Note: the PDK is modified. The flow below ran on IHP SG13G2 with a modified .lib file, in which the cells' delays, pin capacitances and power were randomly rescaled. The results are therefore not those of the original IHP SG13G2. The other PDK files (.lef, .gds, wire RC) are unchanged.

## src/rtl/game_pkg.sv

```systemverilog
// Shared definitions for the memory game: symbol width, the playback/entry
// state encoding and the blank symbol value.
package game_pkg;

   localparam int DATA_W = 4;

   // State encoding shared with the user-side round logic.
   typedef logic [2:0] state_t;
   localparam state_t S_IDLE  = 3'd0;
   localparam state_t S_FETCH = 3'd1;
   localparam state_t S_LATCH = 3'd2;
   localparam state_t S_SHOW  = 3'd3;
   localparam state_t S_GAP   = 3'd4;
   localparam state_t S_DONE  = 3'd5;

   localparam logic [DATA_W-1:0] BLANK = '0;

endpackage

```

## src/rtl/seq_player_if.sv

```systemverilog
// Playback bus: controller request, sequence ROM port and LED/status outputs.
interface seq_player_if;
   import game_pkg::*;

   logic              start;
   logic [DATA_W-1:0] round;
   logic [DATA_W-1:0] rom_addr;
   logic [DATA_W-1:0] rom_data;
   logic [DATA_W-1:0] led;
   logic              busy;
   logic              done;

   // Game controller side, which also owns the sequence ROM.
   modport master (
      output start, round, rom_data,
      input  rom_addr, led, busy, done
   );

   // Player side.
   modport slave (
      input  start, round, rom_data,
      output rom_addr, led, busy, done
   );

endinterface

```

## src/rtl/seq_player_timer.sv

```systemverilog
// Down-counter used for the symbol on-time and blank gap. expired is high
// during the last cycle of a loaded count.
module cycle_timer #(
   parameter int W = 2
) (
   input  logic         clk,
   input  logic         R,
   input  logic         load,
   input  logic [W-1:0] value,
   output logic         expired
);

   logic [W-1:0] cnt;

   // Load a new count, otherwise count down and rest at zero.
   always_ff @(posedge clk) begin
      // NOTE: clocked state is always written with <= so every register
      // updates from pre-edge values regardless of statement order.
      if (!R)
         cnt <= '0;
      else if (load)
         cnt <= value;
      else if (cnt != '0)
         cnt <= cnt - 1'b1;
   end

   assign expired = (cnt == W'(1));

endmodule

```

## src/rtl/seq_player.sv

```systemverilog
// Plays symbols 0..round from the sequence ROM on the LEDs, each shown for
// ON_CYC cycles followed by OFF_CYC blank cycles, then pulses done.
module seq_player
   import game_pkg::*;
#(
   parameter int ON_CYC  = 3,
   parameter int OFF_CYC = 2
) (
   input logic         clk,
   input logic         R,
   seq_player_if.slave bus
);

   localparam int MAX_CYC = (ON_CYC > OFF_CYC) ? ON_CYC : OFF_CYC;
   localparam int TW      = $clog2(MAX_CYC + 1);

   state_t            state;
   logic [DATA_W-1:0] idx;
   logic [DATA_W-1:0] rnd;
   logic [DATA_W-1:0] led_q;
   logic [DATA_W-1:0] addr_q;
   logic              busy_q;
   logic              done_q;

   logic              t_load;
   logic [TW-1:0]     t_value;
   logic              t_expired;

   // Timer starts the on-time in LATCH and the gap when the on-time ends.
   assign t_load  = (state == S_LATCH) || ((state == S_SHOW) && t_expired);
   assign t_value = (state == S_LATCH) ? TW'(ON_CYC) : TW'(OFF_CYC);

   cycle_timer #(.W(TW)) u_timer (
      .clk     (clk),
      .R       (R),
      .load    (t_load),
      .value   (t_value),
      .expired (t_expired)
   );

   // Playback FSM with the index, latched round and all output registers.
   always_ff @(posedge clk) begin
      if (!R) begin
         state  <= S_IDLE;
         idx    <= '0;
         rnd    <= '0;
         led_q  <= BLANK;
         addr_q <= '0;
         busy_q <= 1'b0;
         done_q <= 1'b0;
      end else begin
         done_q <= 1'b0;
         case (state)
            S_IDLE: begin
               if (bus.start) begin
                  idx    <= '0;
                  rnd    <= bus.round;
                  addr_q <= '0;
                  busy_q <= 1'b1;
                  state  <= S_FETCH;
               end
            end
            S_FETCH: state <= S_LATCH;
            S_LATCH: begin
               led_q <= bus.rom_data;
               state <= S_SHOW;
            end
            S_SHOW: begin
               if (t_expired) begin
                  led_q <= BLANK;
                  state <= S_GAP;
               end
            end
            S_GAP: begin
               if (t_expired) begin
                  // End test uses idx before increment, so idx never wraps.
                  if (idx == rnd) begin
                     busy_q <= 1'b0;
                     done_q <= 1'b1;
                     state  <= S_DONE;
                  end else begin
                     idx    <= idx + 1'b1;
                     addr_q <= idx + 1'b1;
                     state  <= S_FETCH;
                  end
               end
            end
            S_DONE:  state <= S_IDLE;
            default: state <= S_IDLE;
         endcase
      end
   end

   assign bus.led      = led_q;
   assign bus.rom_addr = addr_q;
   assign bus.busy     = busy_q;
   assign bus.done     = done_q;

endmodule
```

## src/flat_wrapper.sv

```systemverilog
// flat-port wrapper written by rule: the top's interface ports become plain ports
module seq_player_flat import game_pkg::*;
#(
   parameter int ON_CYC  = 3,
   parameter int OFF_CYC = 2
)
  (clk, R, bus_start, bus_round, bus_rom_data, bus_rom_addr, bus_led, bus_busy, bus_done);
  seq_player_if bus_i ();
  input logic clk;
  input logic R;
  input wire logic [$bits(bus_i.start)-1:0] bus_start;
  input wire logic [$bits(bus_i.round)-1:0] bus_round;
  input wire logic [$bits(bus_i.rom_data)-1:0] bus_rom_data;
  output wire logic [$bits(bus_i.rom_addr)-1:0] bus_rom_addr;
  output wire logic [$bits(bus_i.led)-1:0] bus_led;
  output wire logic [$bits(bus_i.busy)-1:0] bus_busy;
  output wire logic [$bits(bus_i.done)-1:0] bus_done;
  assign bus_i.start = bus_start;
  assign bus_i.round = bus_round;
  assign bus_i.rom_data = bus_rom_data;
  assign bus_rom_addr = bus_i.rom_addr;
  assign bus_led = bus_i.led;
  assign bus_busy = bus_i.busy;
  assign bus_done = bus_i.done;
  seq_player #(.ON_CYC(ON_CYC), .OFF_CYC(OFF_CYC)) u_core (.clk(clk), .R(R), .bus(bus_i));
endmodule
```

## config.mk

```make
export PLATFORM = ihp-sg13g2
export DESIGN_NAME = seq_player_flat
export DESIGN_NICKNAME = d
export VERILOG_FILES = /design/src/rtl/game_pkg.sv /design/src/rtl/seq_player_if.sv /design/src/rtl/seq_player_timer.sv /design/src/rtl/seq_player.sv /design/src/flat_wrapper.sv
export SDC_FILE = /design/constraint.sdc
export NUM_CORES = 1
export LEC_CHECK = 0
export ABC_AREA = 1
export BUFFER_PORTS_ARGS = -buffer_cell sg13g2_buf_1
export CAP_MARGIN = 20
export CORE_MARGIN = 30
export CORE_UTILIZATION = 50
export DETAILED_ROUTE_END_ITERATION = 10
export GPL_TIMING_DRIVEN = 0
export LIB_FILES = /design/modified/sg13g2_stdcell_typ_1p20V_25C.lib
export PLACE_DENSITY_LB_ADDON = 0.3
export SETUP_SLACK_MARGIN = 0.15
export SYNTH_ARGS = -nofsm -noshare
export SYNTH_HDL_FRONTEND = slang
export SYNTH_HIERARCHICAL = 1
export SYNTH_SLANG_ARGS = --single-unit
export TNS_END_PERCENT = 20
```

## constraint.sdc

```tcl
create_clock -name clk -period 2.9 [get_ports clk]
set_clock_uncertainty 0.2 [all_clocks]
set_input_delay 0.29 -clock clk [delete_from_list [all_inputs] [get_ports clk]]
set_output_delay 0.29 -clock clk [all_outputs]
set_load 0.01 [all_outputs]
```

## ihp-sg13g2_excerpts/config.mk

```make
# Some lines of ihp-sg13g2/config.mk
# The design's config.mk overrides what is set with ?=.
export DONT_USE_CELLS += \
sg13g2_lgcp_1 \
sg13g2_sighold \
sg13g2_slgcp_1 \
sg13g2_dfrbp_2
export MIN_ROUTING_LAYER    ?= Metal2
export MAX_ROUTING_LAYER    ?= Metal5
```

## ihp-sg13g2_excerpts/tech.lef

```lef
# Some lines of ihp-sg13g2/lef/sg13g2_tech.lef
LAYER Metal1
  TYPE ROUTING ;
  DIRECTION HORIZONTAL ;
  PITCH 0.42 ;
  WIDTH 0.16 ;
END Metal1
LAYER Metal2
  TYPE ROUTING ;
  DIRECTION VERTICAL ;
  PITCH 0.48 ;
  WIDTH 0.20 ;
END Metal2
LAYER Metal3
  TYPE ROUTING ;
  DIRECTION HORIZONTAL ;
  PITCH 0.42 ;
  WIDTH 0.20 ;
END Metal3
LAYER Metal4
  TYPE ROUTING ;
  DIRECTION VERTICAL ;
  PITCH 0.48 ;
  WIDTH 0.20 ;
END Metal4
LAYER Metal5
  TYPE ROUTING ;
  DIRECTION HORIZONTAL ;
  PITCH 0.42 ;
  WIDTH 0.20 ;
END Metal5
# Some lines of ihp-sg13g2/lef/sg13g2_stdcell.lef
SITE CoreSite
  CLASS CORE ;
  SIZE 0.48 BY 3.78 ;
END CoreSite
```

## ihp-sg13g2_excerpts/setRC.tcl

```tcl
# Some lines of ihp-sg13g2/setRC.tcl
# kohm/um and pF/um, for estimates until the routed wires are extracted.
set_layer_rc -layer Metal2 -resistance 2.53519E-03 -capacitance 1.69121E-04
set_layer_rc -layer Metal3 -resistance 1.54329E-03 -capacitance 1.82832E-04
set_layer_rc -layer Metal4 -resistance 6.31424E-04 -capacitance 1.66454E-04
set_layer_rc -layer Metal5 -resistance 6.84051E-04 -capacitance 8.57431E-05
set_wire_rc -signal -resistance 2.07259E-03 -capacitance 1.73072E-04
set_wire_rc -clock -resistance 2.48603E-03 -capacitance 1.44812E-04
```

## ihp-sg13g2_excerpts/modified/cells.lib

```liberty
/* Modified .lib (not the original IHP SG13G2 values) */
/* An excerpt, not the whole library; the values are the modified ones that the flow read. Cells:
   for some kinds of gate, the type with the most instances after synthesis of the first run. It
   also covers part of the worst setup path after synthesis of the first run. Some of that path's
   arcs have their delay table, with only the index points near the path's slews and loads. The
   other tables are samples, cut to their first index points. Other cells, attributes and tables are
   omitted. */
/* /design/modified/sg13g2_stdcell_typ_1p20V_25C.lib (modified) */
library (sg13g2_stdcell_typ_1p20V_25C) {
  delay_model : table_lookup;
  capacitive_load_unit (1,pf);
  leakage_power_unit : "1pW";
  time_unit : "1ns";
  voltage_unit : "1V";
  input_threshold_pct_fall : 50;
  input_threshold_pct_rise : 50;
  nom_voltage : 1.2;
  output_threshold_pct_fall : 50;
  output_threshold_pct_rise : 50;
  slew_lower_threshold_pct_fall : 20;
  slew_lower_threshold_pct_rise : 20;
  slew_upper_threshold_pct_fall : 80;
  slew_upper_threshold_pct_rise : 80;
  power_lut_template (POWER_7x7ds1) {
    variable_1 : input_transition_time;
    variable_2 : total_output_net_capacitance;
  }
  lu_table_template (TIMING_DELAY_7x7ds1) {
    variable_1 : input_net_transition;
    variable_2 : total_output_net_capacitance;
  }
  power_lut_template (passive_POWER_7x1ds1) {
    variable_1 : input_transition_time;
  }
  cell (sg13g2_a21oi_1) {
    area : 9.072;
    cell_leakage_power : 130.504;
    pin (Y) {
      direction : "output";
      function : "!((A1*A2)+B1)";
      timing () {
        related_pin : "A1";
        timing_sense : negative_unate;
        timing_type : combinational;
        cell_rise (TIMING_DELAY_7x7ds1) {
          index_1 ("0.0186, 0.0966");
          index_2 ("0.001, 0.0234, 0.039");
          values ( \
            "0.0816237, 0.310943, 0.467601", \
            "0.126407, 0.367422, 0.524817" \
          );
        }
      }
    }
    pin (A1) {
      direction : "input";
      capacitance : 0.00385782;
    }
    pin (A2) {
      direction : "input";
      capacitance : 0.00390335;
    }
    pin (B1) {
      direction : "input";
      capacitance : 0.00368421;
    }
  }
  cell (sg13g2_buf_4) {
    area : 14.5152;
    cell_leakage_power : 499.284;
    pin (X) {
      direction : "output";
      function : "A";
      timing () {
        related_pin : "A";
        timing_sense : positive_unate;
        timing_type : combinational;
        cell_rise (TIMING_DELAY_7x7ds1) {
          index_1 ("0.0186, 0.0966");
          index_2 ("0.001, 0.0936");
          values ( \
            "0.0800749, 0.165513", \
            "0.127195, 0.21397" \
          );
        }
      }
    }
    pin (A) {
      direction : "input";
      capacitance : 0.00492386;
    }
  }
  cell (sg13g2_dfrbpq_1) {
    area : 48.9888;
    cell_leakage_power : 612.619;
    pin (Q) {
      direction : "output";
      function : "IQ";
      timing () {
        related_pin : "CLK";
        timing_sense : non_unate;
        timing_type : rising_edge;
        cell_rise (TIMING_DELAY_7x7ds1) {
          index_1 ("0.0186, 0.0966");
          index_2 ("0.001, 0.0234, 0.039");
          values ( \
            "0.15006, 0.212694, 0.254277", \
            "0.186128, 0.249314, 0.291009" \
          );
        }
      }
    }
    pin (CLK) {
      direction : "input";
      capacitance : 0.00326822;
      internal_power () {
        rise_power (passive_POWER_7x1ds1) {
          index_1 ("0.0186, 0.0966");
          values ( \
            "0.00596527, 0.00575667" \
          );
        }
      }
    }
    pin (D) {
      direction : "input";
      capacitance : 0.00167515;
    }
    pin (RESET_B) {
      direction : "input";
      capacitance : 0.00600226;
    }
    ff (IQ,IQN) {
      clear : "RESET_B'";
      clocked_on : "CLK";
      next_state : "D";
    }
  }
  cell (sg13g2_inv_1) {
    area : 5.4432;
    cell_leakage_power : 103.955;
    pin (Y) {
      direction : "output";
      function : "!(A)";
      timing () {
        related_pin : "A";
        timing_sense : negative_unate;
        timing_type : combinational;
        cell_fall (TIMING_DELAY_7x7ds1) {
          index_1 ("0.0186, 0.0966, 0.174");
          index_2 ("0.001, 0.0234");
          values ( \
            "0.0280362, 0.101729", \
            "0.0559547, 0.166168", \
            "0.0710736, 0.214172" \
          );
        }
      }
    }
    pin (A) {
      direction : "input";
      capacitance : 0.00324022;
    }
  }
  cell (sg13g2_inv_4) {
    area : 10.8864;
    pin (Y) {
      direction : "output";
      function : "!(A)";
      timing () {
        related_pin : "A";
        timing_sense : negative_unate;
        timing_type : combinational;
        cell_fall (TIMING_DELAY_7x7ds1) {
          index_1 ("0.0186, 0.0966");
          index_2 ("0.001, 0.0936");
          values ( \
            "0.0229331, 0.101681", \
            "0.0450922, 0.165925" \
          );
        }
      }
    }
    pin (A) {
      direction : "input";
      capacitance : 0.0126798;
    }
  }
  cell (sg13g2_nand2_1) {
    area : 7.2576;
    cell_leakage_power : 79.6207;
    pin (Y) {
      direction : "output";
      function : "!(A*B)";
      internal_power () {
        related_pin : "B";
        rise_power (POWER_7x7ds1) {
          index_1 ("0.0186, 0.0966, 0.174");
          index_2 ("0.001, 0.0234");
          values ( \
            "0.00193733, 0.00208386", \
            "0.00178582, 0.00194866", \
            "0.00190137, 0.00188742" \
          );
        }
      }
    }
    pin (A) {
      direction : "input";
      capacitance : 0.00303023;
    }
    pin (B) {
      direction : "input";
      capacitance : 0.00312703;
    }
  }
  cell (sg13g2_nand3_1) {
    area : 9.072;
    pin (Y) {
      direction : "output";
      function : "!(A*B*C)";
      timing () {
        related_pin : "A";
        timing_sense : negative_unate;
        timing_type : combinational;
        cell_fall (TIMING_DELAY_7x7ds1) {
          index_1 ("0.0186, 0.0966, 0.174");
          index_2 ("0.001, 0.0234");
          values ( \
            "0.0456868, 0.187453", \
            "0.0721974, 0.225764", \
            "0.0890585, 0.262422" \
          );
        }
      }
      timing () {
        related_pin : "C";
        timing_sense : negative_unate;
        timing_type : combinational;
        cell_rise (TIMING_DELAY_7x7ds1) {
          index_1 ("0.0186, 0.0966, 0.174");
          index_2 ("0.001, 0.0234, 0.039");
          values ( \
            "0.0326421, 0.0997299, 0.145019", \
            "0.0642237, 0.145176, 0.191407", \
            "0.0824509, 0.182206, 0.232966" \
          );
        }
      }
    }
    pin (A) {
      direction : "input";
      capacitance : 0.00302376;
    }
    pin (B) {
      direction : "input";
      capacitance : 0.00315996;
    }
    pin (C) {
      direction : "input";
      capacitance : 0.00312813;
    }
  }
  cell (sg13g2_nor2_1) {
    area : 7.2576;
    cell_leakage_power : 151.75;
    pin (Y) {
      direction : "output";
      function : "!(A+B)";
      timing () {
        related_pin : "B";
        timing_sense : negative_unate;
        timing_type : combinational;
        cell_rise (TIMING_DELAY_7x7ds1) {
          index_1 ("0.0186, 0.0966, 0.174");
          index_2 ("0.001, 0.0234, 0.039");
          values ( \
            "0.0336715, 0.15949, 0.245078", \
            "0.0554024, 0.193029, 0.278712", \
            "0.0671405, 0.224627, 0.311533" \
          );
        }
      }
      internal_power () {
        related_pin : "B";
        rise_power (POWER_7x7ds1) {
          index_1 ("0.0186, 0.0966, 0.174");
          index_2 ("0.001, 0.0234");
          values ( \
            "0.00120234, 0.00142722", \
            "0.00115744, 0.00129088", \
            "0.00124038, 0.00127898" \
          );
        }
      }
    }
    pin (A) {
      direction : "input";
      capacitance : 0.00328393;
    }
    pin (B) {
      direction : "input";
      capacitance : 0.00315258;
    }
  }
  cell (sg13g2_nor2_2) {
    area : 10.8864;
    pin (Y) {
      direction : "output";
      function : "!(A+B)";
      timing () {
        related_pin : "B";
        timing_sense : negative_unate;
        timing_type : combinational;
        cell_rise (TIMING_DELAY_7x7ds1) {
          index_1 ("0.0186, 0.0966");
          index_2 ("0.001, 0.0234");
          values ( \
            "0.0295079, 0.0943513", \
            "0.0490057, 0.12658" \
          );
        }
      }
    }
    pin (A) {
      direction : "input";
      capacitance : 0.00626759;
    }
    pin (B) {
      direction : "input";
      capacitance : 0.00605267;
    }
  }
  cell (sg13g2_o21ai_1) {
    area : 9.072;
    cell_leakage_power : 157.034;
    pin (Y) {
      direction : "output";
      function : "!((A1+A2)*B1)";
      timing () {
        related_pin : "A1";
        timing_sense : negative_unate;
        timing_type : combinational;
        cell_rise (TIMING_DELAY_7x7ds1) {
          index_1 ("0.0186, 0.0966");
          index_2 ("0.001, 0.0234");
          values ( \
            "0.107615, 0.360039", \
            "0.153511, 0.412212" \
          );
        }
      }
    }
    pin (A1) {
      direction : "input";
      capacitance : 0.00364127;
    }
    pin (A2) {
      direction : "input";
      capacitance : 0.00360785;
    }
    pin (B1) {
      direction : "input";
      capacitance : 0.0034664;
    }
  }
  cell (sg13g2_tiehi) {
    area : 7.2576;
    cell_leakage_power : 81.8732;
    pin (L_HI) {
      direction : "output";
      function : "1";
    }
  }
}
```

Results with the modified .lib:
Word level (Yosys, flattened, before mapping)
Index checks and enable logic that the tools add are counted.
- input port bits: 11
- flip-flop bits (word level): 19
- output and inout port bits: 10
- logic and storage cells: 52
- multiplexer cells: 19
- reduce and logical (&&, ||, !) cells: 13
- add/sub/neg operators: 2
- equal/unequal tests: 11
- operators with widths (cell ; number):
    4-bit 2-to-1 mux ; 4
    4-bit case mux with 2 select lines ; 2
    3-bit case mux with 5 select lines ; 1
    3-bit 2-to-1 mux ; 4
    4-bit AND reduction ; 2
    2-bit nonzero test ; 4
    3-bit by 2-bit equality test with 1-bit output, second input constant ; 2
    2-bit by 1-bit != test with 1-bit output, second input constant ; 3
    3-bit AND reduction ; 2
    1-bit 2-to-1 mux ; 5
    4-bit by 1-bit adder with 4-bit output, second input constant ; 1
    4-bit equality test ; 1
    2-bit 2-to-1 mux ; 2
    2-bit != test, second input constant ; 2
    2-bit AND reduction ; 2
    3-bit by 1-bit equality test with 1-bit output, second input constant ; 1
    3-bit equality test, second input constant ; 1
    3-bit logical NOT ; 1
    2-bit by 1-bit equality test with 1-bit output, second input constant ; 1
    1-bit case mux with 2 select lines ; 1
    2-bit by 1-bit subtractor with 2-bit output, second input constant ; 1
    1-bit logical AND ; 1
    1-bit logical OR ; 1

Depth between registers and ports, before layout
Gate-level depths: netlist of the first run.
- depth in word-level cells: 4
- gate-level depth with buffers: 10

Modules after synthesis
The synthesis of the first run kept the hierarchy.
- by module, submodules not included (module ; area each (µm²) ; cells an instance ; times used):
    seq_player ; 1778.1 ; 132 ; 1
    cycle_timer ; 241.3 ; 17 ; 1

Least setup slack after synthesis of the first run
Ideal clock, no wire load.
- path type: reg2reg
- start point: register u_core.u_timer.cnt[0]
- end point: register u_core.addr_q[0], in the netlist u_core/bus.rom_addr[0]
- cell stages (with the launch flop): 10
- data required time: 2.584 ns
- arrival: 0.856 ns
- path buffers: 0
- period minus slack after synthesis: 1.172 ns
- setup slack: 1.728 ns
- cells stage by stage: dfrbpq_1 > inv_4 > nor2_1 > inv_1 > nand3_1 > nand2_2 > nor2_2 > nand3_1 > nand2_1 > nor2b_1
- word-level cells in the longest chain between the ends: 3
- RTL lines (element ; RTL line ; RTL):
    from (decl) ; seq_player_timer.sv:13 ; logic [W-1:0] cnt;
    from (signal assigned) ; seq_player_timer.sv:22 ; cnt <= value;
    from (signal assigned) ; seq_player_timer.sv:24 ; cnt <= cnt - 1'b1;
    2-bit by 1-bit equality test with 1-bit output ; seq_player_timer.sv:27 ; assign expired = (cnt == W'(1));
    named net u_core.t_expired ; seq_player.sv:27 ; logic t_expired;
    2-bit by 1-bit != test with 1-bit output (no source line) ; - ;
    4-bit AND reduction (no source line) ; - ;
    to (signal assigned) ; seq_player.sv:83 ; addr_q <= idx + 1'b1;
    to (decl) ; seq_player.sv:21 ; logic [DATA_W-1:0] addr_q;
The timed path passes the listed nets, and every way through them passes these cells.
A chain may end at the register's enable or synchronous reset.

Worst setup path in the final report of the first run
Same ends and word-level chain as after synthesis.

Use of the excerpt's cells after synthesis of the first run
- instances and area (cell ; number ; total area (µm²)):
    nor2_1 ; 34 ; 246.8
    dfrbpq_1 ; 19 ; 930.8
    nand2_1 ; 16 ; 116.1
    inv_1 ; 12 ; 65.3
    nand3_1 ; 11 ; 99.8
    nor2_2 ; 9 ; 98.0
    inv_4 ; 4 ; 43.5
    a21oi_1 ; 4 ; 36.3
    o21ai_1 ; 4 ; 36.3
    tiehi ; 2 ; 14.5
    buf_4 ; 1 ; 14.5
    types not in the excerpt (10) ; 33 ; 317.5
    total ; 149 ; 2019.4

Worst setup path after synthesis of the first run, arc by arc
Ideal clock, no wire load.
- path type: reg2reg
- launch clock arrival: 0.0000 ns
- arc by arc (cell ; pins ; edges ; input slew (ns) ; fanout ; load (pF) ; cell delay (ns)):
    dfrbpq_1 ; CLK to Q ; rise to rise ; 0.0000 ; 2 ; 0.0191 ; 0.1920
    inv_4 ; A to Y ; rise to fall ; 0.0832 ; 2 ; 0.0094 ; 0.0516
    nor2_1 ; B to Y ; fall to rise ; 0.0342 ; 2 ; 0.0066 ; 0.0698
    inv_1 ; A to Y ; rise to fall ; 0.0714 ; 2 ; 0.0063 ; 0.0702
    nand3_1 ; C to Y ; fall to rise ; 0.0500 ; 3 ; 0.0120 ; 0.0811
    nand2_2 ; B to Y ; rise to fall ; 0.0806 ; 5 ; 0.0175 ; 0.0959
    nor2_2 ; B to Y ; fall to rise ; 0.0730 ; 5 ; 0.0161 ; 0.0929
    nand3_1 ; A to Y ; rise to fall ; 0.0860 ; 1 ; 0.0030 ; 0.0821
    nand2_1 ; A to Y ; fall to rise ; 0.0636 ; 1 ; 0.0025 ; 0.0415
    nor2b_1 ; B_N to Y ; rise to rise ; 0.0353 ; 1 ; 0.0017 ; 0.0788
- arrival: 0.8559 ns
- data required time: 2.5842 ns
- setup slack: 1.7283 ns

Results with the modified .lib:
==> results.md, run 1 <==
* Dpl cells at 188
* Well tap count at 0
* IO Count at 21
* Hold slack at 70.9 ps
* P&R area growth vs syn at 16.7%
* Final net count at 206
* Simple-Gate Fraction of Synth Area at 42.7%
* Post-synthesis compound-gate area fraction at 3.59%
* Drt pass-1 iters at 4
* Final GP Congestion at 0.487
* H-Tree Depth at 2
* Power per Cell Area at 213 nW/um^2
* DRC viols at 0
* Post-CTS Resized at 0
* Crit path max fanout at 5
* Hold Vio Cnt, Final at 0
* Die height at 124 um
* Post-Layout Cell Count at 194
* Clock transition at the registers of the reported paths at 70 ps
* Metal4 routed WL at 51 um
* Critical path launch point type: flip-flop
* Initial core utilization at 53.1%
* Max_cap viols at 0
* Slew Limit Fails at 0
* Status: complete, no violations
* Antenna violations before repair at 0
* Metal2 WL at 1960 um
* Final period utilization at 47.8%
* Leak at 0.136 uW
* WL Metal3 at 1440 um
* Clock Tree Buf Depth at 2
* Synth top area cells: dfrbpq_1, nor2_1, nor2b_1
* Register bit count reported by yosys at 19
* Post-synthesis mux area share at 0%
* Port Buffers at 20
* CTS root buffer: buf_2
* Fraction of layout cells with a size suffix above 1 at 13.4%
* Distinct cell type count after synthesis at 21
* CTS tree: built
* Vias in the first global route at 987
* Slew margin rel. at 88.5%
* Via count at 939
* Least-Margin Pin Slew at 288 ps
* YS warnings at 5
* Crit path time final at 1390 ps
* Fmax at 721 MHz
* CP Capture Type: flip-flop
* Core area at 3800 sq um
* Vias/cell at 4.84
* Setup violators final at 0
* RSZ-0062 raised after global routing: no
* Area leader, netlist: dfrbpq_1
* Peak VDD IR at 1.55 mV
* Post-route worst setup slack at 1510 ps
* Antenna Cells at 0
* Overflow left after global routing at 0
* DIE AREA at 15300 sq um
* Postcts setup bufs at 0
* Total Wirelength at 3460 um
* WL/cell at 17.8 um
* Hold Path Class: input pin to flip-flop
* First-pass GRT wire length at 5630 um
* Crit Path Class: flip-flop to flip-flop
* Post-synthesis cell area at 2020 sq um
* Skew-Pair Late Insertion Delay at 240 ps
* Routed Antenna Nets at 0
* Total Neg Setup Slack at 0 ps
* Post-Syn Area per Cell at 13.6 sq um
* Synth Instances at 149
* XOR/XNOR share of the synthesized area at 0%
* Fill cells at 223
* Largest net degree at the start of global routing at 9
* Pre-CTS setup slack at 1410 ps
* CTS sink count at 19
* Critical Path AT at 1310 ps
* Max-fanout violation count at 0
* Detailed Place HPWL at 2820 um
* Top-area cell type share of the netlist area at 46.1%
* Seq/Total Area, Yosys at 46.1%
* Die X at 124 um
* Rows at 16
* Initial DRC Count at 51
* Largest family of logic cells by synthesized area: simple AND/OR/NAND/NOR gates
* Cts-stage hold buffer count at 0
* Gr usage total at 3.33%
* Worst path required time at 2820 ps
* Cts bufs inserted at 5
[worst paths after layout]
| path | endpoint | startpoint | slack [ps] | depth (start not counted) |
|---|---|---|---|---|
| worst max register to register | u_core/bus.rom_addr[0] | u_core/u_timer/cnt[0] | 1510 | 9 |
| worst min-delay path | u_core/u_timer/cnt[0] | R | 70 | 3 |
| worst min register to register | u_core/bus.busy | u_core/bus.busy | 110 | 2 |
| worst max-delay path | u_core/bus.rom_addr[0] | u_core/u_timer/cnt[0] | 1510 | 9 |
[cell usage in the layout (no fill, tap or decap), types with 6 or more instances in the layout]
cell type	instances
nand3_1	11
nor3_1	6
nor2b_1	17
buf_2	7
dfrbpq_1	19
nor2_1	34
nand2_1	16
tiehi	20
inv_1	12
buf_1	21
nor2_2	9
[layout make-up]
type                            count  area (sq um)  share of cell area [%]
Inverter                           17           116                    4.93
Sequential cell                    19           931                    39.5
Timing Repair Buffer               21           152                    6.47
Tie cell                           20           145                    6.16
Clock buffer                        6          54.4                    2.31
Multi-Input combinational cell    109           934                    39.6
Buffer                              2          23.6                    1.00
[state kept, by name, summed over array words and instances, names as in the netlist]
signal and flops:
u_core/bus.rom_addr 4, u_core/state 3, u_core/bus.busy 1, u_core/bus.led 4, u_core/u_timer/cnt 2, u_core/rnd 4
u_core/bus.done 1
[kinds of logic (layout without fill, tap and decap cells)]
family | Yosys count | in the layout
AND/OR/NAND/NOR | 101 | 101
AO/OA/AOI/OAI | 8 | 8
other | 2 | 20
flip-flops | 19 | 19
buffers and inverters | 19 | 46
[cells in the mapped netlist (all sizes together)]
master / n
nor2: 43
nand3: 11
nor2b: 18
o21ai: 4
nand2: 18
inv: 17
nor3: 7
nand2b: 2
dfrbpq: 19
nand3b: 1
a21oi: 4
buf: 2
nor4: 1
tiehi: 2
[worst max-delay path, stage by stage (launching register included)]
cell	delay, ps
dfrbpq_1	230
inv_4	60
nor2_1	90
inv_1	90
nand3_1	100
nand2_2	120
nor2_2	120
nand3_1	100
nand2_1	50
nor2b_1	100
[through the flow]
stage / total power (uW) / cell area, sq um / util (%)
after floorplan: 367 / 2150 / -
final: 502 / 2360 / 62.0
after CTS: 507 / 2360 / 62.0
after global routing: 544 / 2360 / 62.0
after detailed placement: 407 / 2300 / 60.5
after global placement: 400 / 2300 / 60.4
[layer usage]
metal	share of wire, %	vias to the layer above	GRT usage (%)
Metal4	1.5	0	0
Metal2	57	380	8.35
Metal5	0	-	0
Metal1	-	547	-
Metal3	42	12	5.32
[where the power goes]
group	total [uW]	switching [uW]	internal [uW]
Sequential	238	19.7	218
Combinational	166	112	53.4
Clock	98.4	62.0	36.3
No activity file was read; power rests on OpenSTA's default activity.
==> run 2, diff against run 1 <==
Settings changed: ABC_AREA 1 to 0, CORE_AREA set to 30 30 93 96, CORE_MARGIN 30 to not set, CORE_UTILIZATION 50 to not set, DIE_AREA set to 0 0 123 126.
Clock period 2.9 ns to 1.45 ns, I/O delays scaled along.
Results with the modified .lib:
==> results.md, run 2 <==
* Status: complete, no violations
* Metal3 Use GR at 4.30% (-1.0 points)
* Post-synth top flop: dfrbpq_1
* Cts bufs inserted at 5 (unchanged)
* Min-Delay Startpoint: bus_round[0]
* Max-fanout violation count at 0 (unchanged)
* H-Tree Depth at 2 (unchanged)
* P&R area growth vs syn at 35.3%
* Antenna Cells at 0 (unchanged)
* Fraction of layout cells with a size suffix above 1 at 20.9% (+7.5 points)
* Synth cell count leaders: dfrbpq_1, and2_1, nand3_1, nor2_1, inv_1
* Reg power frac at 56.2% (+8.9 points)
* Max_cap viols at 0 (unchanged)
* Slew margin rel. at 88.9% (+0.40 points)
* Clk pwr share at 27.1% (+7.5 points)
* Post-synthesis cell area at 1840 sq um (-8.9%)
* Largest family of logic cells by synthesized area: simple AND/OR/NAND/NOR gates
* Worst path required time at 1370 ps (-1450 ps)
* Post-Layout Cell Count at 172 (-11%)
* Initial core utilization at 45.9% (-7.2 points)
* Crit path time final at 1430 ps (+47.4 ps)
* Drt pass-1 iters at 4 (unchanged)
* IO Count at 21 (unchanged)
* Final net count at 184 (-11%)
* Crit-path slowest cell: nor4_2
* Metal4 Use GR at 0% (unchanged)
* Clock transition at the registers of the reported paths at 70 ps (about the same)
* Worst setup startpoint: u_core/rnd[2]
* Gr usage total at 3.20% (-0.13 points)
* Die height at 126 um (+2.0%)
* RSZ-0062 raised after global routing: yes
* Crit Path Class: flip-flop to flip-flop
* Well tap count at 0 (unchanged)
* WL/cell at 23.2 um (+30%)
* CP top delay family: simple AND/OR/NAND/NOR gates
* CP Capture Type: flip-flop
* Critical path launch point type: flip-flop
* Critical Path AT at 1350 ps (+40 ps)
* Die X at 123 um (-0.45%)
* Metal2 usage in global routing at 9.14% (+0.79 points)
* Top-area cell type share of the netlist area at 50.6% (+4.5 points)
* Most common cell after layout, fill and taps aside: buf_1
* First-pass GRT wire length at 5470 um (-2.8%)
* Vias/cell at 5.56 (+15%)
* Total Wirelength at 4000 um (+16%)
* Routed Antenna Nets at 0 (unchanged)
* Global route hottest layer: Metal2
* Core area at 4010 sq um (+5.4%)
* YS warnings at 5 (unchanged)
* Leak at 0.148 uW (+8.3%)
* NetSw at 207 uW (+6.6%)
* XOR/XNOR share of the synthesized area at 3.16% (+3.2 points)
* Crit path max fanout at 3 (-2)
* Synth top area cells: dfrbpq_1, mux2_1, and2_1
* Power Internal at 518 uW (+69%)
* Peak VDD IR at 4.31 mV (+180%)
* Seq/Total Area, Yosys at 50.6% (+4.5 points)
* Largest net degree at the start of global routing at 9 (unchanged)
* Via count at 956 (+1.8%)
* Dpl cells at 147 (-22%)
* Least-Margin Pin Slew at 278 ps (-10.1 ps)
* CTS sink count at 19 (unchanged)
* Final GP Congestion at 0.488 (+0.27%)
* Simple-Gate Fraction of Synth Area at 27.0% (-16 points)
* Post-synthesis compound-gate area fraction at 7.29% (+3.7 points)
* CTS root buffer: buf_2
* Fmax at 697 MHz (-3.3%)
* Design Power at 725 uW (+45%)
* Vias in the first global route at 843 (-15%)
* Skew-Pair Late Insertion Delay at 240 ps (about the same)
* DIE AREA at 15500 sq um (+1.5%)
* Area leader, netlist: dfrbpq_1
* Worst r2r src: u_core/rnd[2]
* Setup violators final at 0 (unchanged)
* Final period utilization at 98.9% (+51 points)
* CP bufs+invs at 1 (-1)
* CTS tree: built
* Distinct cell type count after synthesis at 29 (+38%)
* DRC viols at 0 (unchanged)
* Power per Cell Area at 291 nW/um^2 (+37%)
* Hold Vio Cnt, Final at 0 (unchanged)
* Overflow left after global routing at 0 (unchanged)
* Hold Path Class: input pin to flip-flop
* Sw frac at 28.5% (-10 points)
* Register bit count reported by yosys at 19 (unchanged)
* Initial DRC Count at 62 (+22%)
* Delay of the slowest cell on the worst path at 260 ps (+30 ps)
* Synth Instances at 106 (-29%)
* Combinational Power Share at 16.8% (-16 points)
* Port Buffers at 20 (unchanged)
* Most frequent cells in the layout: buf_1, tiehi, buf_2, dfrbpq_2
* Antenna violations before repair at 0 (unchanged)
* Post-synthesis mux area share at 7.00% (+7.0 points)
* Detailed Place HPWL at 2730 um (-3.4%)
* Slew Limit Fails at 0 (unchanged)
* Rows at 17 (+1)
* Clock Tree Buf Depth at 2 (unchanged)
* Post-Syn Area per Cell at 17.4 sq um (+28%)
* Crit-path cells: xor2_1, nor4_2, buf_2, nand4_1, nand3_1
* Most numerous cell in the Yosys netlist: dfrbpq_1
[run 2: layout make-up]
| cell class | count | area (sq um) |
|---|---|---|
| Buffer | 3 | 45.4 |
| Sequential cell | 19 | 949 |
| Tie cell | 20 | 145 |
| Timing Repair Buffer | 42 | 396 |
| Multi-Input combinational cell | 74 | 855 |
| Fill cell | 218 | 1520 |
| Inverter | 8 | 45.4 |
| Clock buffer | 6 | 54.4 |
[run 2: final timing paths]
path | end | cells after the start | slack (ps)
worst max-delay path | u_core/bus.rom_addr[0] | 5 | 20
worst max register to register | u_core/bus.rom_addr[0] | 5 | 20
worst min-delay path | u_core/rnd[0] | 3 | 20
worst min register to register | u_core/u_timer/cnt[1] | 2 | 160
[run 2: per-layer routing]
layer   routed length [um]  part of all wire (%)
Metal4                 192                   4.8
Metal5                  18                  0.45
Metal3                1370                    34
Metal2                2420                    60
[run 2: timing repair]
action / in CTS / in global routing
pin swaps: 5 / 23
resized for setup: 8 / 14
hold endpoints to repair: 4 / 1
setup buffers: 4 / 10
hold buffers: 4 / 1
setup endpoints to repair: 17 / 18
[run 2: power by group through the flow]
stage	Combinational, uW	Sequential [uW]	Clock [uW]
CTS	106	404	203
floorplan	63.9	412	0
global placement	89.0	411	0
detailed placement	93.1	413	0
finish	121	407	196
global route	132	408	228
[run 2: logic make-up (layout without fill, tap and decap cells)]
group | count (synthesis) | in the layout
muxes | 7 | 7
and+or+nand+nor | 50 | 50
AOI/OAI and AO/OA | 13 | 13
other | 2 | 20
DFF | 19 | 19
buffers and inverters | 11 | 59
xor gates and xnor gates | 4 | 4
[run 2: worst min-delay path, cell delays in order]
cell,delay (ps)
buf_1,60
mux2_1,140
and2_1,90
[run 2: through the flow]
stage / util, % / instance area [sq um] / hold WS, ps / TNS (ps) / setup WS (ps)
after global placement: 53.2 / 2130 / 136 / -150 / -70.5
after CTS: 58.2 / 2330 / 2.01 / 0 / 15.2
after detailed placement: 53.7 / 2150 / 148 / -832 / -230
final: 62.1 / 2490 / 23.8 / 0 / 15.2
after global routing: 62.1 / 2490 / 0.492 / -25.6 / -23.2
after floorplan: - / 1990 / 79.3 / 0 / 94.0
==> run 3, diff against run 2 <==
==> constraint.sdc (replaced) <==
create_clock -name clk -period 1.45 [get_ports clk]
set_clock_uncertainty 0.2 [all_clocks]
set_input_delay 0.29 -clock clk [delete_from_list [all_inputs] [get_ports clk]]
set_output_delay 0.29 -clock clk [all_outputs]
set_load 0.01 [all_outputs]
Results with the modified .lib:
==> results.md, run 3 (synthesis results as in run 2) <==
* Least-Margin Pin Slew at 272 ps (-5.97 ps)
* Metal3 Use GR at 4.28% (-0.023 points)
* FF-to-FF End: u_core/bus.rom_addr[3]
* Die X at 123 um (unchanged)
* DP Area at 2150 sq um (unchanged)
* Port Buffers at 20 (unchanged)
* WL/cell at 23.1 um (-0.46%)
* Overflow left after global routing at 0 (unchanged)
* Pre-CTS setup slack at -230 ps (unchanged)
* Critical path launch point type: flip-flop
* CTS root buffer: buf_2
* RSZ-0062 raised after global routing: yes
* Worst r2r src: u_core/rnd[2]
* Core area at 4010 sq um (unchanged)
* Cts bufs inserted at 5 (unchanged)
* Global route hottest layer: Metal2
* Register-to-register setup slack at 40 ps (+20 ps)
* Clk pwr share at 27.4% (+0.3 points)
* Critical Path Stages at 4 (-1)
* Metal4 Use GR at 0% (unchanged)
* Cts-stage hold buffer count at 0 (-4)
* Gr usage total at 3.14% (-0.064 points)
* Crit path time final at 1410 ps (-21.5 ps)
* Most common cell after layout, fill and taps aside: buf_1
* Clock transition at the registers of the reported paths at 80 ps (about the same)
* Status: complete, no violations
* Via count at 907 (-5.1%)
* CP Capture Type: flip-flop
* Final Core Density at 60.0% (-2.0 points)
* Antenna violations before repair at 0 (unchanged)
* Die height at 126 um (unchanged)
* Final Instance Area at 2410 sq um (-3.3%)
* CP endpoint: u_core/bus.rom_addr[3]
* Skew-Pair Late Insertion Delay at 230 ps (about the same)
* Hold Path Class: input pin to flip-flop
* Fill cells at 224 (+2.8%)
* Power Internal at 512 uW (-1.2%)
* Max_cap viols at 0 (unchanged)
* CP top delay family: simple AND/OR/NAND/NOR gates
* Setup violators final at 0 (unchanged)
* Power per Cell Area at 298 nW/um^2 (+2.2%)
* Worst path required time at 1370 ps (about the same)
* Final net count at 179 (-2.7%)
* DIE AREA at 15500 sq um (unchanged)
* CTS tree: built
* Routed Antenna Nets at 0 (unchanged)
* Peak VDD IR at 4.30 mV (-0.19%)
* Clock Tree Buf Depth at 2 (unchanged)
* Leak at 0.152 uW (+2.9%)
* Drt pass-1 iters at 4 (unchanged)
* H-Tree Depth at 2 (unchanged)
* CP bufs+invs at 0 (-1)
* Crit Path Class: flip-flop to flip-flop
* CTS sink count at 19 (unchanged)
* Combinational Power Share at 15.8% (-1.0 points)
* Well tap count at 0 (unchanged)
* Crit-path slowest cell: xor2_1
* Initial core utilization at 45.9% (unchanged)
* Rows at 17 (unchanged)
* Slew Limit Fails at 0 (unchanged)
* Fraction of layout cells with a size suffix above 1 at 21.6% (+0.63 points)
* First-pass GRT wire length at 5380 um (-1.7%)
* Design Power at 717 uW (-1.2%)
* IO Count at 21 (unchanged)
* Vias in the first global route at 826 (-2.0%)
* Max-fanout violation count at 0 (unchanged)
* Vias/cell at 5.43 (-2.3%)
* WHS Path Cells at 3 (unchanged)
* Antenna Cells at 0 (unchanged)
* Crit-path cells: xor2_1, nor4_2, nor4_2, mux2_1
* P&R area growth vs syn at 30.9%
* Initial DRC Count at 57 (-8.1%)
* Detailed Place HPWL at 2730 um (unchanged)
* Metal2 usage in global routing at 8.87% (-0.27 points)
* Post-route worst setup slack at 36.7 ps (+21.5 ps)
* NetSw at 205 uW (-1.1%)
* Sw frac at 28.5% (+0.029 points)
* Largest net degree at the start of global routing at 9 (unchanged)
* Worst setup startpoint: u_core/rnd[2]
* Hold Vio Cnt, Final at 0 (unchanged)
* Final period utilization at 97.5% (-1.5 points)
* Critical Path AT at 1330 ps (-20 ps)
* Fmax at 708 MHz (+1.5%)
* DRC viols at 0 (unchanged)
* Hold slack at 103 ps (+79.2 ps)
* Reg power frac at 56.8% (+0.6 points)
* Crit path max fanout at 4 (+1)
* Delay of the slowest cell on the worst path at 310 ps (+50 ps)
* Total Wirelength at 3860 um (-3.4%)
* Slew margin rel. at 89.1% (+0.24 points)
* Final GP Congestion at 0.488 (unchanged)
* Most used cell, CP: nor4_2
* Most frequent cells in the layout: buf_1, tiehi, buf_2, dfrbpq_2
* Reg2reg path depth at 4 (-1)
==> run 3: cell types whose count changed in the layout (fill, tap and decap cells not counted), sizes merged <==
cell and delta:
dlygate4sd3 -5
==> run 3: power groups by stage <==
stage               registers [uW]  clock network (uW)  logic (uW)
floorplan                      412                   0        63.9
global placement               411                   0        89.0
detailed placement             413                   0        93.1
CTS                            404                 203         100
global route                   407                 226         124
finish                         407                 196         113
==> run 3: how the worst min path moves through the flow <==
stage / startpoint / slack [ps] / endpoint
4_1_cts: bus_rom_data[2] / 90 / u_core/bus.led[2]
3_3_place_gp: u_core/u_timer/cnt[0] / 140 / u_core/u_timer/cnt[1]
6_report: bus_rom_data[2] / 100 / u_core/bus.led[2]
3_5_place_dp: u_core/u_timer/cnt[0] / 150 / u_core/u_timer/cnt[1]
2_1_floorplan: u_core/u_timer/cnt[0] / 120 / u_core/u_timer/cnt[1]
5_1_grt: bus_rom_data[2] / 80 / u_core/bus.led[2]
==> run 3: tightest hold or removal path: cells and delay by family <==
family          cells  cell delay [ps]
compound gates      1              110
buf+inv             1               60
simple gates        1               50
==> run 3: metrics by stage <==
| stage | setup TNS (ps) | std cells |
|---|---|---|
| 2_1_floorplan | 0 | 124 |
| 3_3_place_gp | -205 | 144 |
| 3_5_place_dp | -888 | 147 |
| 4_1_cts | 0 | 157 |
| 5_1_grt | -45.3 | 167 |
| 6_report | 0 | 167 |
==> run 3: timing repair <==
action,CTS,global route
setup endpoints to repair,17,18
pin swaps,5,23
setup buffers,4,10
gates resized for setup,8,14
==> run 3: final cells by class <==
cell class	instances	area, sq um	share of cell area (%)
Tie cell	20	145	6.03
Clock buffer	6	54.4	2.26
Sequential cell	19	949	39.4
Multi-Input combinational cell	74	855	35.5
Timing Repair Buffer	37	314	13.0
Buffer	3	45.4	1.88
Inverter	8	45.4	1.88
==> run 3: per-layer routing <==
| metal | share of wire, % | routed length (um) | up-vias |
|---|---|---|---|
| Metal5 | 0 | 0 | - |
| Metal3 | 34 | 1300 | 47 |
| Metal4 | 6.3 | 245 | 0 |
| Metal1 | - | - | 485 |
| Metal2 | 60 | 2320 | 375 |
